===== src/rtl/inst_enc_pkg.sv =====
// inst_enc_pkg: opcodes, in_op and FSM state enums, and field-packing helpers for inst_encoder
package inst_enc_pkg;
  typedef enum logic [2:0] {
    OP_ADD,
    OP_ADDI,
    OP_LD,
    OP_ST,
    OP_LU12I,
    OP_BNE,
    OP_LI,
    OP_NOP
  } op_t;
  typedef enum logic [1:0] {
    S_IDLE,
    S_ONE,
    S_HI
  } state_t;
  localparam logic [16:0] OPC_ADD = 17'h00020;
  localparam logic [9:0] OPC_ADDI = 10'b0000001010;
  localparam logic [9:0] OPC_LD = 10'b0010100010;
  localparam logic [9:0] OPC_ST = 10'b0010100110;
  localparam logic [6:0] OPC_LU12I = 7'b0001010;
  localparam logic [5:0] OPC_BNE = 6'b010111;
  localparam logic [31:0] NOP_WORD = 32'h0280_0000;
  function automatic logic fits_s12(input logic [31:0] v);
    return &v[31:11] | ~|v[31:11];
  endfunction
  function automatic logic [31:0] enc_ri12(input logic [9:0] opc, input logic [11:0] si12,
                                           input logic [4:0] rj, input logic [4:0] rd);
    return {opc, si12, rj, rd};
  endfunction
  function automatic logic [31:0] enc_lu12i(input logic [19:0] si20, input logic [4:0] rd);
    return {OPC_LU12I, si20, rd};
  endfunction
endpackage


===== src/rtl/inst_encoder_if.sv =====
// inst_encoder_if: request and instruction-word handshake bundle for inst_encoder
interface inst_encoder_if;
  import inst_enc_pkg::*;
  logic in_valid;
  logic in_ready;
  op_t in_op;
  logic [4:0] in_rd;
  logic [4:0] in_rj;
  logic [4:0] in_rk;
  logic [31:0] in_imm;
  logic out_valid;
  logic out_ready;
  logic [31:0] out_inst;
  logic [31:0] out_addr;
  logic err;
  modport master(
    output in_valid, in_op, in_rd, in_rj, in_rk, in_imm, out_ready,
    input in_ready, out_valid, out_inst, out_addr, err
  );
  modport slave(
    input in_valid, in_op, in_rd, in_rj, in_rk, in_imm, out_ready,
    output in_ready, out_valid, out_inst, out_addr, err
  );
endinterface


===== src/rtl/inst_field_pack.sv =====
// inst_field_pack: combinational LoongArch32 field packer with range check; LI_SHORT_EN selects single-word LI
module inst_field_pack
  import inst_enc_pkg::*;
(
  input  op_t         op,
  input  logic [4:0]  rd,
  input  logic [4:0]  rj,
  input  logic [4:0]  rk,
  input  logic [31:0] imm,
  output logic [31:0] word,
  output logic        range_err
);
  logic [19:0] hi20;
  logic s12;
  logic s18;
  assign hi20 = imm[31:12] + {19'd0, imm[11]};
  assign s12 = fits_s12(imm);
  assign s18 = &imm[31:17] | ~|imm[31:17];
  // map one request to its first (or only) instruction word and flag out-of-range immediates
  always_comb begin
    word = NOP_WORD;
    range_err = 1'b0;
    case (op)
      OP_ADD: word = {OPC_ADD, rk, rj, rd};
      OP_ADDI: begin
        word = enc_ri12(OPC_ADDI, imm[11:0], rj, rd);
        range_err = !s12;
      end
      OP_LD: begin
        word = enc_ri12(OPC_LD, imm[11:0], rj, rd);
        range_err = !s12;
      end
      OP_ST: begin
        word = enc_ri12(OPC_ST, imm[11:0], rj, rd);
        range_err = !s12;
      end
      OP_LU12I: word = enc_lu12i(imm[19:0], rd);
      OP_BNE: begin
        word = {OPC_BNE, imm[17:2], rj, rd};
        range_err = |imm[1:0] | !s18;
      end
`ifdef LI_SHORT_EN
      OP_LI: word = s12 ? enc_ri12(OPC_ADDI, imm[11:0], 5'd0, rd) : enc_lu12i(hi20, rd);
`else
      OP_LI: word = enc_lu12i(hi20, rd);
`endif
      default: word = NOP_WORD;
    endcase
  end
endmodule


===== src/rtl/inst_encoder.sv =====
// inst_encoder: handshake instruction encoder with LI expansion and address counter; LI_SHORT_EN enables single-word LI
module inst_encoder
  import inst_enc_pkg::*;
#(
  parameter logic [31:0] BASE_ADDR = 32'h0000_0000
) (
  input logic clk,
  input logic rst,
  inst_encoder_if.slave bus
);
  state_t state;
  logic [31:0] word;
  logic [31:0] pend;
  logic f_err;
  logic acc;
  logic xfer;
  logic two;
  inst_field_pack u_pack (
    .op(bus.in_op),
    .rd(bus.in_rd),
    .rj(bus.in_rj),
    .rk(bus.in_rk),
    .imm(bus.in_imm),
    .word(word),
    .range_err(f_err)
  );
  assign bus.in_ready = state == S_IDLE || (state == S_ONE && bus.out_ready);
  assign bus.out_valid = state != S_IDLE;
  assign acc = bus.in_valid && bus.in_ready;
  assign xfer = bus.out_valid && bus.out_ready;
`ifdef LI_SHORT_EN
  // a zero low half already makes the LU12I.W word exact, so it stands alone
  assign two = bus.in_op == OP_LI && !fits_s12(bus.in_imm) && |bus.in_imm[11:0];
`else
  assign two = bus.in_op == OP_LI;
`endif
  // output word register, LI tail holding, address counter and error pulse
  always_ff @(posedge clk or posedge rst)
    if (rst) begin
      state <= S_IDLE;
      bus.out_inst <= 32'd0;
      bus.out_addr <= BASE_ADDR;
      bus.err <= 1'b0;
      pend <= 32'd0;
    end else begin
      bus.err <= acc && f_err;
      if (xfer) bus.out_addr <= bus.out_addr + 32'd4;
      if (acc && !f_err) begin
        state <= two ? S_HI : S_ONE;
        bus.out_inst <= word;
        pend <= enc_ri12(OPC_ADDI, bus.in_imm[11:0], bus.in_rd, bus.in_rd);
      end else if (xfer) begin
        state <= state == S_HI ? S_ONE : S_IDLE;
        if (state == S_HI) bus.out_inst <= pend;
      end
    end
endmodule


===== src/flat_wrapper.sv =====
// flat-port wrapper written by rule: the top's interface ports become plain ports
module inst_encoder_flat import inst_enc_pkg::*;
#(
  parameter logic [31:0] BASE_ADDR = 32'h0000_0000
)
  (clk, rst, bus_in_valid, bus_in_op, bus_in_rd, bus_in_rj, bus_in_rk, bus_in_imm, bus_out_ready, bus_in_ready, bus_out_valid, bus_out_inst, bus_out_addr, bus_err);
  inst_encoder_if bus_i ();
  input logic clk;
  input logic rst;
  input wire logic [$bits(bus_i.in_valid)-1:0] bus_in_valid;
  input wire logic [$bits(bus_i.in_op)-1:0] bus_in_op;
  input wire logic [$bits(bus_i.in_rd)-1:0] bus_in_rd;
  input wire logic [$bits(bus_i.in_rj)-1:0] bus_in_rj;
  input wire logic [$bits(bus_i.in_rk)-1:0] bus_in_rk;
  input wire logic [$bits(bus_i.in_imm)-1:0] bus_in_imm;
  input wire logic [$bits(bus_i.out_ready)-1:0] bus_out_ready;
  output wire logic [$bits(bus_i.in_ready)-1:0] bus_in_ready;
  output wire logic [$bits(bus_i.out_valid)-1:0] bus_out_valid;
  output wire logic [$bits(bus_i.out_inst)-1:0] bus_out_inst;
  output wire logic [$bits(bus_i.out_addr)-1:0] bus_out_addr;
  output wire logic [$bits(bus_i.err)-1:0] bus_err;
  assign bus_i.in_valid = bus_in_valid;
  assign bus_i.in_op = bus_in_op;
  assign bus_i.in_rd = bus_in_rd;
  assign bus_i.in_rj = bus_in_rj;
  assign bus_i.in_rk = bus_in_rk;
  assign bus_i.in_imm = bus_in_imm;
  assign bus_i.out_ready = bus_out_ready;
  assign bus_in_ready = bus_i.in_ready;
  assign bus_out_valid = bus_i.out_valid;
  assign bus_out_inst = bus_i.out_inst;
  assign bus_out_addr = bus_i.out_addr;
  assign bus_err = bus_i.err;
  inst_encoder #(.BASE_ADDR(BASE_ADDR)) u_core (.clk(clk), .rst(rst), .bus(bus_i));
endmodule

===== config.mk =====
export PLATFORM = asap7
export DESIGN_NAME = inst_encoder_flat
export DESIGN_NICKNAME = d
export VERILOG_FILES = /design/src/rtl/inst_enc_pkg.sv /design/src/rtl/inst_encoder_if.sv /design/src/rtl/inst_field_pack.sv /design/src/rtl/inst_encoder.sv /design/src/flat_wrapper.sv
export SDC_FILE = /design/constraint.sdc
export NUM_CORES = 1
export LEC_CHECK = 0
export BUFFER_PORTS_ARGS = -buffer_cell BUFx2_ASAP7_75t_R
export CAP_MARGIN = 30
export CORE_UTILIZATION = 56
export CORNER = BC
export DETAILED_ROUTE_END_ITERATION = 10
export PLACE_DENSITY = 0.82
export SYNTH_ARGS = -nofsm -noshare
export SYNTH_HDL_FRONTEND = slang
export SYNTH_SLANG_ARGS = --single-unit

===== constraint.sdc =====
# times in ps, capacitances in fF
create_clock -name clk -period 390 [get_ports clk]
set_input_delay 19.5 -clock clk [delete_from_list [all_inputs] [get_ports clk]]
set_output_delay 19.5 -clock clk [all_outputs]
set_load 2 [all_outputs]

-- After elaboration in Yosys (flattened, before gate mapping)
Cells that the tools add are included.
- add/subtract/negate cells: 2
- $mul: 0
- div/mod/pow operators: 0
- magnitude comparators: 0
- equal/unequal tests: 8
- shift operators: 0
- mux-type cells: 9
- bitwise logic cells: 3
- reduce and logical (&&, ||, !) cells: 23
- operator list (cell ; number):
    31-bit case mux with 7 select lines ; 1
    32-bit 2-to-1 mux ; 3
    32-bit by 3-bit adder with 32-bit output (second input constant) ; 1
    21-bit AND reduction ; 1
    21-bit OR reduction ; 1
    20-bit by 1-bit adder with 20-bit output ; 1
    15-bit AND reduction ; 1
    15-bit OR reduction ; 1
    3-bit equality test (second input constant) ; 3
    3-bit by 2-bit equality test with 1-bit output (second input constant) ; 2
    2-bit 2-to-1 mux ; 3
    2-bit nonzero test ; 3
    1-bit logical AND ; 5
    1-bit zero test ; 5
    3-bit by 1-bit equality test with 1-bit output (second input constant) ; 1
    3-bit zero test ; 1
    1-bit OR ; 3
    3-bit OR reduction ; 1
    2-bit by 1-bit equality test with 1-bit output (second input constant) ; 1
    2-bit equality test (second input constant) ; 1
    2-bit zero test ; 1
    1-bit case mux with 2 select lines ; 1
    2-bit AND reduction ; 1
    2-bit OR reduction ; 1
    2 further kinds ; 2
- register bits after elaboration: 90
- latch bits: 0
- memory bits (writable): 0
- bits in read-only memories: 0
- bits of input ports: 54
- output and inout port bits: 67
- logic and storage cells: 50
- memories kept: 0

-- Longest topological paths before layout
Gate-level depths: netlist (run 1).
- depth in word-level cells: 10
- gate-level depth with buffers: 9

-- By module
Synthesis (run 1) repeated with hierarchy kept, for this count alone.
- cell total of the unflattened synthesis: 562
- area total of the unflattened synthesis: 77.886 um^2
- by module, submodules not included (module ; instances ; cells an instance ; area an instance (um^2) ; sequential area each (um^2)):
    inst_encoder ; 1 ; 389 ; 60.288 ; 31.464
    inst_field_pack ; 1 ; 173 ; 17.598 ; 0.000

-- Least setup slack after synthesis (run 1)
No wires, ideal clock.
- path kind: register to register
- start point: register, netlist name u_core.bus.out_addr[4]
- end point: register, netlist name u_core.bus.out_addr[31]
- arrival: 265.1 ps
- setup slack: 109.6 ps
- cell stages (with the launch flop): 8
- path buffers: 1
- period minus slack after synthesis: 280.4 ps
- cells stage by stage: DFFASRHQNx1 > OR4x1 > OR5x1 > OR5x1 > OR5x1 > BUFx6f > OR5x1 > XNOR2x1
- longest elaborated chain between the ends: 1
- RTL lines (what ; line ; RTL):
    32-bit by 3-bit adder with 32-bit output ; inst_encoder.sv:47 ; if (xfer) bus.out_addr <= bus.out_addr + 32'd4;
No other way between the ends.
A chain may end at the register's enable or synchronous reset.

-- Final worst setup path (run 1)
- start point: register, netlist name u_core.bus.out_addr[4]
- end point: register, netlist name u_core.bus.out_addr[25]
- longest elaborated chain between the ends: 1
- RTL lines (what ; line):
    32-bit by 3-bit adder with 32-bit output ; inst_encoder.sv:47
No other way between the ends.

==> results of run 1 <==
[path summary, 6_finish.rpt]
| kind | slack (ps) | from | end |
|---|---|---|---|
| max in group asynchronous | 307 | rst | u_core.bus.out_inst[8] |
| min reg2reg | 37 | u_core.pend[23] | u_core.pend[23] |
| min in group asynchronous | 5 | rst | u_core.bus.out_addr[13] |
| min | 3 | bus_in_rd[3] | u_core.bus.out_inst[3] |
| max reg2reg | 81 | u_core.bus.out_addr[4] | u_core.bus.out_addr[25] |
| max | 81 | u_core.bus.out_addr[4] | u_core.bus.out_addr[25] |
[where the power goes]
group          internal, mW  switching (mW)
logic                 0.208           0.187
clock network         0.103           0.109
registers             0.364          0.0520
[synthesized netlist by cell type (3+ instances only)]
cell type    number
INVx1            89
DFFASRHQNx1      81
AO21x1           69
OA21x2           38
BUFx2            37
AND2x2           32
AND3x1           31
XNOR2x2          25
NAND2x1          19
AND4x1           16
XOR2x2           14
AO222x2          13
AOI21x1          13
OR3x1            12
OR2x2             9
NOR2x1            8
OA211x2           8
OAI21x1           8
OR4x1             8
OR5x1             7
AND5x1            6
XNOR2x1           4
AO221x1           3
AO32x1            3
OR4x2             3
[cell families after synthesis]
group,Yosys count,synth area share
AO/OA/AOI/OAI,157,0.220
AND/OR/NAND/NOR,154,0.191
buffers and inverters,127,0.0892
flip-flops,81,0.406
XOR/XNOR,43,0.0921
other,2,0.00116
[through the flow]
stage / area, um^2 / setup WS [ps] / instances / util
4_1_cts: 92.2 / 81.3 / 860 / 0.704
3_5_place_dp: 88.4 / 83.9 / 816 / 0.674
5_1_grt: 92.6 / 74.1 / 865 / 0.706
3_3_place_gp: 87.7 / 86.8 / 814 / 0.669
6_report: 92.6 / 81.4 / 865 / 0.706
2_1_floorplan: 79.1 / 110 / 646 / -
[sequential cells by signal, indices dropped and copies added, names as in the netlist]
register / flops
u_core.bus.err: 1
u_core.bus.out_addr: 30
u_core.bus.out_inst: 30
u_core.pend: 18
u_core.state: 2
[layout make-up]
| class | instances | area [um^2] | area share |
|---|---|---|---|
| clock buffers | 13 | 1.57 | 0.0170 |
| clock inverters | 3 | 0.248 | 0.00268 |
| inverters | 89 | 3.91 | 0.0422 |
| multi-input cells | 354 | 38.0 | 0.411 |
| flip-flops and latches | 81 | 30.7 | 0.332 |
| well taps | 84 | 2.45 | 0.0265 |
| tie cells | 84 | 3.67 | 0.0397 |
| repair buffers | 157 | 12.0 | 0.130 |
[critical path, cell delays in order, from the launching register on]
cell         delay [ps]
DFFASRHQNx1          52
OR4x1                32
OR5x1                42
OR5x1                45
OR5x1                62
OR5x1                39
XNOR2x2              22
[per-layer routing]
layer / global-route usage / wire length (um) / vias to the layer above
M1: - / - / 2257
M2: 0.260 / 561 / 3273
M3: 0.225 / 815 / 505
M4: 0.0374 / 232 / 61
M5: 0.0299 / 57 / 0
M6: 0 / 0 / 0
M7: 0 / 0 / -
==> out/qor.txt, run 1 <==
Pwr Density -> 11100 nW/um^2
Synth-to-Final Area Change -> 22.6%
Mapped Area -> 75.5 um^2
Pleak -> 47.3 nW
Die Y -> 13.6 um
Worst Tran Pin Value -> 183 ps
H-tree depth -> 3
DRT Pass-1 Iters -> 4
Synth top area share -> 0.406
critical path endpoint category -> register
WL final -> 1.67 mm
commonest non-fill, non-tap cell in the layout -> BUFx2
count of cell types in the netlist -> 33
largest net degree at the start of global routing -> 40
via count -> 6096
clock sink count -> 81
RSZ-0062 raised after global routing -> false
run status -> finished, final reports clean
# fillers -> 687
HP Class -> input port to register
number of port buffers -> 117
Nets -> 830
Slew headroom -> 0.427
ratio of final minimum period to clock period -> 0.791
Primary FF master, synth -> DFFASRHQNx1
setup bufs post-CTS -> 0
Die X -> 13.6 um
Maximum Capacitance Violations -> 0
number of global-route vias before repair -> 5634
CTS Buf Count -> 9
Slew Limit Fails -> 0
Core Region -> 131 um^2
Yosys warnings -> 1
startpoint types -> register
Worst Reg-to-Reg Cells -> 6
# setup viols final -> 0
routed len/inst -> 1.92 um
syn_area_per_cell -> 0.134 um^2
fmax -> 3240 MHz
placer congestion estimate -> 0.566
GRT overflow -> 0
Tot Pwr -> 1.02 mW
die footprint -> 185 um^2
number of DRC markers in iteration 0 -> 181
critical-path maximum fanout -> 12
global-route wire length before repair -> 2.70 mm
CTS tree -> built
antenna cells -> 0
ys async rst share -> 1.00
Worst-Skew Late Latency -> 47 ps
final-report hold violation count -> 0
Seq/Total Area, Yosys -> 0.406
Fin Clk Skew -> 3.47 ps
Fin Setup TNS -> 0 ps
type of the worst setup path -> register to register
hold path depth -> 4
number of vias per cell -> 7.05
# DRC -> 0
Worst-path clk slew -> 21 ps
cell taking the most area after synthesis -> DFFASRHQNx1
estimated wirelength of the detail-placed design -> 1.28 mm
Antenna Nets Post-Route -> 0
largest cells by area after synthesis -> DFFASRHQNx1 (41%), AO21x1 (8.0%), XNOR2x2 (5.3%), INVx1 (5.2%), OA21x2 (5.1%)
worst hold slack -> 2.67 ps
I/O Pins -> 121
# rows -> 42
clock tree buffer depth -> 2
GRT Util Overall -> 0.113
Starting Density -> 0.576
post-cts resize count -> 0
Data required, critical path -> 425 ps
critical path arrival -> 343 ps
share of cells above drive strength 1 -> 0.407
Synth Register Bits -> 81
CTS Hold Bufs -> 28
most frequent cells in the layout -> BUFx2 (151), INVx1 (88), DFFASRHQNx1 (81), TIEHIx1 (81), AO21x1 (69)
post-synthesis cell count -> 564
Root Buffer -> BUFx4
fin crit period -> 309 ps
VDD IR max -> 4.34 mV
No activity file was read; power rests on OpenSTA's default activity.
==> run 2, diff against run 1 <==
--- a/config.mk
+++ b/config.mk
@@ -5,9 +5,10 @@
 export SDC_FILE = /design/constraint.sdc
 export NUM_CORES = 1
 export LEC_CHECK = 0
+export ABC_AREA = 1
 export BUFFER_PORTS_ARGS = -buffer_cell BUFx2_ASAP7_75t_R
 export CAP_MARGIN = 30
-export CORE_UTILIZATION = 56
+export CORE_UTILIZATION = 57
 export CORNER = BC
 export DETAILED_ROUTE_END_ITERATION = 10
 export PLACE_DENSITY = 0.82
==> constraint.sdc (replaced) <==
# times in ps, capacitances in fF
create_clock -name clk -period 300 [get_ports clk]
set_input_delay 15 -clock clk [delete_from_list [all_inputs] [get_ports clk]]
set_output_delay 15 -clock clk [all_outputs]
set_load 2 [all_outputs]
==> out/qor.txt, run 2 <==
worst hold endpoint -> u_core.bus.out_inst[19]
ratio of final minimum period to clock period -> 0.809 (+0.0175)
number of DRC markers in iteration 0 -> 152 (-16%)
VDD IR max -> 3.83 mV (-12%)
DRT Pass-1 Iters -> 4 (unchanged)
Primary FF master, synth -> DFFASRHQNx1
Worst-path clk slew -> 19 ps (-2 ps)
syn_area_per_cell -> 0.132 um^2 (-1.2%)
HP Class -> input port to register
RSZ-0062 raised after global routing -> false
biggest regs -> u_core.bus.out_addr (30), u_core.bus.out_inst (30), u_core.pend (18)
worst r2r src -> u_core.state[0]
reg-to-reg endpoint -> u_core.bus.out_addr[18]
GRT Util Overall -> 0.115 (+0.00257)
Most Crowded Layer GR -> M3
clock tree buffer depth -> 2 (unchanged)
global-route wire length before repair -> 3.08 mm (+14%)
main combinational cell family by area after synthesis -> simple AND/OR/NAND/NOR gates
M3 GRT Util -> 0.244 (+0.0185)
via count -> 6546 (+7.4%)
number of port buffers -> 117 (unchanged)
xor/xnor share of the synthesized area -> 0.0617 (-0.0303)
CTS tree -> built
# setup viols final -> 0 (unchanged)
type of the worst setup path -> register to register
Data required, critical path -> 335 ps (-90 ps)
largest cells by area after synthesis -> DFFASRHQNx1 (36%), NAND2x1 (11%), NOR2x1 (6.3%), XOR2x2 (5.8%), INVx1 (4.9%)
Worst Setup SP -> u_core.state[0]
Seq/Total Area, Yosys -> 0.358 (-0.0484)
Starting Density -> 0.578 (+0.00183)
hold path depth -> 5 (+1)
setup bufs post-CTS -> 0 (unchanged)
critical path arrival -> 277 ps (-66 ps)
die footprint -> 203 um^2 (+9.8%)
Yosys warnings -> 1 (unchanged)
routed len/inst -> 1.91 um (-0.70%)
antenna cells -> 0 (unchanged)
Register-to-Register Setup Slack -> 57 ps (-24 ps)
Nets -> 941 (+13%)
Slew Limit Fails -> 0 (unchanged)
Worst Tran Pin Value -> 146 ps (-37.4 ps)
most frequent cells in the layout -> BUFx2 (162), NAND2x1 (103), INVx1 (96), DFFASRHQNx1 (81), TIEHIx1 (81)
WL final -> 1.88 mm (+13%)
Fin Setup TNS -> 0 ps (unchanged)
Mapped Area -> 85.7 um^2 (+14%)
fin crit period -> 243 ps (-66.0 ps)
Root Buffer -> BUFx4
ys async rst share -> 1.00 (unchanged)
placer congestion estimate -> 0.588 (+4.0%)
Antenna Nets Post-Route -> 0 (unchanged)
Synth top area share -> 0.358 (-0.0484)
critical path endpoint category -> register
# DRC -> 0 (unchanged)
largest net degree at the start of global routing -> 45 (+13%)
final-report hold violation count -> 0 (unchanged)
count of cell types in the netlist -> 39 (+18%)
GR Util M4 -> 0.0298 (-0.00757)
H-tree depth -> 3 (unchanged)
run status -> finished, final reports clean
fmax -> 4120 MHz (+27%)
Commonest cells post-synth -> NAND2x1 (103), INVx1 (97), DFFASRHQNx1 (81)
post-layout util -> 0.701 (-0.00571)
post-synthesis simple-gate area fraction -> 0.321 (+0.130)
number of vias per cell -> 6.67 (-5.4%)
Pleak -> 52.7 nW (+12%)
estimated wirelength of the detail-placed design -> 1.50 mm (+17%)
top-count cell post-synth -> NAND2x1
CTS Buf Count -> 9 (unchanged)
post-synthesis compound-gate area fraction -> 0.177 (-0.0436)
number of global-route vias before repair -> 6355 (+13%)
Die X -> 14.3 um (+4.8%)
Maximum Capacitance Violations -> 0 (unchanged)
Worst-Skew Late Latency -> 48 ps (about the same)
Adder-Cell Fraction of Synth Area -> 0 (unchanged)
GRT overflow -> 0 (unchanged)
Synth-to-Final Area Change -> 21.2%
Synth Register Bits -> 81 (unchanged)
# rows -> 45 (+7.1%)
I/O Pins -> 121 (unchanged)
post-synthesis cell count -> 648 (+15%)
clock sink count -> 81 (unchanged)
GR Layer Usage M2 -> 0.241 (-0.0192)
share of cells above drive strength 1 -> 0.303 (-0.104)
cell taking the most area after synthesis -> DFFASRHQNx1
Core Region -> 148 um^2 (+13%)
Fin Clk Skew -> 3.76 ps (+0.290 ps)
Worst Reg-to-Reg Cells -> 8 (+2)
post-cts resize count -> 0 (unchanged)
Pwr Density -> 11800 nW/um^2 (+6.5%)
critical-path maximum fanout -> 7 (-5)
startpoint types -> register
Die Y -> 14.3 um (+4.8%)
Slew headroom -> 0.544 (+0.117)
commonest non-fill, non-tap cell in the layout -> BUFx2
HP Start -> bus_in_imm[14]
==> run 2: cell count changes after synthesis, moves of 14 or more <==
cell     delta
XNOR2x2    -23
NAND3x1    +18
OA21x2     -33
XOR2x2     +17
AND2x2     -14
BUFx2      -25
AND4x1     -14
NAND2x1    +84
NOR2x1     +54
AO21x1     -35
OAI21x1    +20
AOI21x1    +20
==> run 2: final cells by class <==
cell class | instances | area [um^2]
clock buffers | 13 | 1.41
clock inverters | 3 | 0.277
fillers | 777 | 44.4
inverters | 100 | 4.43
multi-input cells | 440 | 48.0
flip-flops and latches | 81 | 30.7
well taps | 90 | 2.62
tie cells | 84 | 3.67
repair buffers | 171 | 12.8
==> run 2: cells by family after synthesis <==
logic type,after synthesis
compound gates,133
simple gates,274
buf+inv,125
xor+xnor,33
other cells,2
flops,81
==> run 2: repair_timing <==
item,in CTS,in global routing
hold endpoints to repair,36,1
endpoints found under the setup margin,0,0
hold buffers,42,1
==> run 2: critical path, stage by stage, from the launching register on <==
cell and delay [ps]:
DFFASRHQNx1 50, NAND2x1 12, NAND2x1 21, NOR2x1 20, NAND2x1 32, NOR3x1 33, AND3x1 22, NAND2x1 10
XOR2x2 25
==> run 2: worst max path at each step <==
stage,end,slack [ps],cells past startpoint
floorplan,u_core.bus.out_inst[1],62,8
global placement,u_core.pend[16],62,12
detailed placement,u_core.pend[15],56,12
CTS,u_core.bus.out_addr[22],58,7
global route,u_core.bus.out_addr[22],47,7
finish,u_core.bus.out_addr[18],57,8
==> run 2: power by group <==
part / internal (mW) / switching, mW
Clock: 0.117 / 0.145
Combinational: 0.205 / 0.278
Sequential: 0.430 / 0.0493
==> run 2: per-layer routing <==
layer | routed length (um) | vias to the layer above
M6 | 0 | 0
M7 | 0 | -
M3 | 975 | 464
M2 | 613 | 3496
M4 | 189 | 108
M1 | - | 2478
M5 | 98 | 0
==> run 2: metrics by stage <==
| step | total power, mW | instance area [um^2] | setup WS [ps] | hold WS, ps | instances |
|---|---|---|---|---|---|
| 3_3_place_gp | 0.953 | 99.1 | 61.7 | 31.9 | 923 |
| 6_report | 1.22 | 104 | 57.4 | 1.09 | 982 |
| 3_5_place_dp | 0.959 | 99.1 | 56.3 | 32.1 | 923 |
| 5_1_grt | 1.27 | 104 | 47.5 | 0.745 | 982 |
| 2_1_floorplan | 0.837 | 89.3 | 61.6 | 17.9 | 730 |
| 4_1_cts | 1.23 | 104 | 57.8 | 0.395 | 981 |
==> run 3, diff against run 2 <==
--- a/config.mk
+++ b/config.mk
@@ -5,10 +5,10 @@
 export SDC_FILE = /design/constraint.sdc
 export NUM_CORES = 1
 export LEC_CHECK = 0
-export ABC_AREA = 1
+export ABC_AREA = 0
 export BUFFER_PORTS_ARGS = -buffer_cell BUFx2_ASAP7_75t_R
 export CAP_MARGIN = 30
-export CORE_UTILIZATION = 57
+export CORE_UTILIZATION = 56
 export CORNER = BC
 export DETAILED_ROUTE_END_ITERATION = 10
 export PLACE_DENSITY = 0.82
==> constraint.sdc (replaced) <==
# times in ps, capacitances in fF
create_clock -name clk -period 230 [get_ports clk]
set_input_delay 11.5 -clock clk [delete_from_list [all_inputs] [get_ports clk]]
set_output_delay 11.5 -clock clk [all_outputs]
set_load 2 [all_outputs]
==> out/qor.txt, run 3 (synthesis gave the netlist of run 1 again) <==
run status -> complete, but fails checks
violated checks -> negative setup slack
Root Buffer -> BUFx4
fin crit period -> 265 ps (+22.1 ps)
final-report hold violation count -> 0 (unchanged)
Finished Cell Area -> 97.1 um^2 (-6.5%)
Die Y -> 13.6 um (-4.6%)
Worst Tran Pin Value -> 97.8 ps (-48.0 ps)
WL final -> 1.76 mm (-6.2%)
fmax -> 3780 MHz (-8.4%)
Post-Place Cells -> 849 (-8.0%)
Clock Power Share -> 0.208 (-0.006)
global-route wire length before repair -> 2.78 mm (-9.7%)
post-layout util -> 0.741 (+0.0405)
clock tree buffer depth -> 2 (unchanged)
Slew headroom -> 0.694 (+0.150)
Gate power share -> 0.412 (+0.018)
Fin Clk Skew -> 2.73 ps (-1.04 ps)
Crit path top cell by count -> OR5x1
startpoint types -> register
DRT Pass-1 Iters -> 4 (unchanged)
# DRC -> 0 (unchanged)
critical path endpoint category -> register
area occupied by multi-input gates -> 38.3 um^2 (-20%)
Layout Cells excl Fill -> 917 (-6.6%)
# setup viols final -> 15 (+15)
Core Region -> 131 um^2 (-12%)
largest net degree at the start of global routing -> 54 (+20%)
GRT overflow -> 0 (unchanged)
Synth-to-Final Area Change -> 28.6%
# rows -> 42 (-6.7%)
I/O Pins -> 121 (unchanged)
worst hold slack -> 2.45 ps (+1.36 ps)
Sw Ratio -> 0.336 (-0.0503)
Data required, critical path -> 265 ps (-70 ps)
Pleak -> 51.9 nW (-1.5%)
critical path arrival -> 300 ps (+22 ps)
number of vias per cell -> 6.84 (+2.6%)
number of global-route vias before repair -> 5883 (-7.4%)
final setup margin -> -34.7 ps (-92.1 ps)
Register Area -> 30.7 um^2 (unchanged)
RSZ-0062 raised after global routing -> true
GRT Util Overall -> 0.118 (+0.00266)
most frequent cells in the layout -> BUFx2 (165), INVx1 (88), DFFASRHQNx1 (81), TIEHIx1 (81), AO21x1 (69)
Bufs and invs on worst path -> 0 (unchanged)
Worst-Skew Late Latency -> 48 ps (about the same)
Die X -> 13.6 um (-4.6%)
CP peak stage delay -> 47 ps (-3 ps)
Slew Limit Fails -> 0 (unchanged)
Starting Density -> 0.576 (-0.00183)
Maximum Capacitance Violations -> 0 (unchanged)
die footprint -> 185 um^2 (-8.9%)
crit-path cells -> OR4x1 > OR5x1 > OR5x1 > OR5x2 > OR5x1 > XNOR2x2
routed len/inst -> 1.92 um (+0.47%)
commonest non-fill, non-tap cell in the layout -> BUFx2
VDD IR max -> 8.38 mV (+120%)
Nets -> 882 (-6.3%)
H-tree depth -> 3 (unchanged)
sw power -> 608 uW (+29%)
biggest regs -> u_core.bus.out_addr (30), u_core.bus.out_inst (30), u_core.pend (18)
via count -> 6274 (-4.2%)
Antenna Nets Post-Route -> 0 (unchanged)
Top Family by Delay on Critical Path -> simple AND/OR/NAND/NOR gates
number of DRC markers in iteration 0 -> 210 (+38%)
placed cell area -> 91.0 um^2 (-8.2%)
HP Class -> input port to register
placer congestion estimate -> 0.574 (-2.5%)
critical-path maximum fanout -> 5 (-2)
internal power -> 1.20 mW (+60%)
CTS Buf Count -> 9 (unchanged)
ratio of final minimum period to clock period -> 1.15 (+0.342)
Worst-path clk slew -> 18 ps (about the same)
clock sink count -> 81 (unchanged)
Pwr Density -> 18600 nW/um^2 (+58%)
CTS tree -> built
share of cells above drive strength 1 -> 0.447 (+0.144)
slowest cell on the critical path -> OR5x2
# fillers -> 665 (-14%)
number of port buffers -> 117 (unchanged)
estimated wirelength of the detail-placed design -> 1.30 mm (-13%)
antenna cells -> 0 (unchanged)
type of the worst setup path -> register to register
Reg power frac -> 0.381 (-0.011)
==> run 3: cell types whose count changed in the layout (fill, tap and decap cells not counted), sizes merged, moves of 13 or more <==
cell,previous run,this run
AND2,19,32
XOR2,31,14
NAND2,112,19
OA21,5,38
OAI21,28,8
AOI21,33,13
OR3,1,14
AO21,34,69
AO222,0,13
NAND3,18,0
AND4,2,16
BUF,184,221
NOR2,73,8
XNOR2,2,29
==> run 3: worst reg2reg max path, stage delays in order (launching register included) <==
cell and delay, ps:
DFFASRHQNx1 46, OR4x1 31, OR5x1 35, OR5x1 40
OR5x2 47, OR5x1 32, XNOR2x2 22
==> run 3: final timing paths <==
kind	end	cells past startpoint	startpoint	slack [ps]
setup / recovery	u_core.bus.out_addr[25]	6	u_core.bus.out_addr[5]	-35
hold / removal	u_core.bus.out_inst[8]	5	bus_in_rj[3]	2
setup reg to reg	u_core.bus.out_addr[25]	6	u_core.bus.out_addr[5]	-35
hold reg to reg	u_core.pend[23]	1	u_core.pend[23]	37
max in group asynchronous	u_core.bus.out_inst[28]	5	rst	147
min in group asynchronous	u_core.bus.out_addr[8]	4	rst	4
==> run 3: power by group through the flow <==
stage	registers [mW]	clock network, mW	logic [mW]
after floorplan	0.710	0	0.487
after CTS	0.690	0.379	0.744
final	0.690	0.376	0.745
after global placement	0.698	0	0.713
after global routing	0.697	0.396	0.777
after detailed placement	0.703	0	0.719
==> run 3: what timing repair did <==
action | 4_1_cts | 5_1_grt
hold endpoints to repair | 57 | 2
pin swaps | 10 | 3
hold buffers | 46 | 2
endpoints found under the setup margin | 15 | 18
setup buffers | 3 | 1
resized for setup | 6 | 4
gates cloned | 1 | 0
==> run 3: per-stage QoR <==
| stage | worst slack, ps | TNS (ps) | total power [mW] |
|---|---|---|---|
| 4_1_cts | -35.1 | -394 | 1.81 |
| 2_1_floorplan | -49.6 | -471 | 1.20 |
| 3_5_place_dp | -44.5 | -455 | 1.42 |
| 6_report | -34.7 | -403 | 1.81 |
| 5_1_grt | -39.1 | -462 | 1.87 |
| 3_3_place_gp | -40.9 | -398 | 1.41 |
==> run 3: metal layers <==
metal,vias up,routed length [um],GRT usage
M2,3283,551,0.257
M5,0,65,0.0345
M1,2365,-,-
M4,77,251,0.0383
M3,549,893,0.246
M7,-,0,0
M6,0,0,0
==> run 3: cell type report <==
cell class	count	area share
inverters	89	0.0402
clock inverters	3	0.00255
multi-input cells	355	0.394
clock buffers	13	0.0173
flip-flops and latches	81	0.316
tie cells	84	0.0378
repair buffers	208	0.167
well taps	84	0.0252
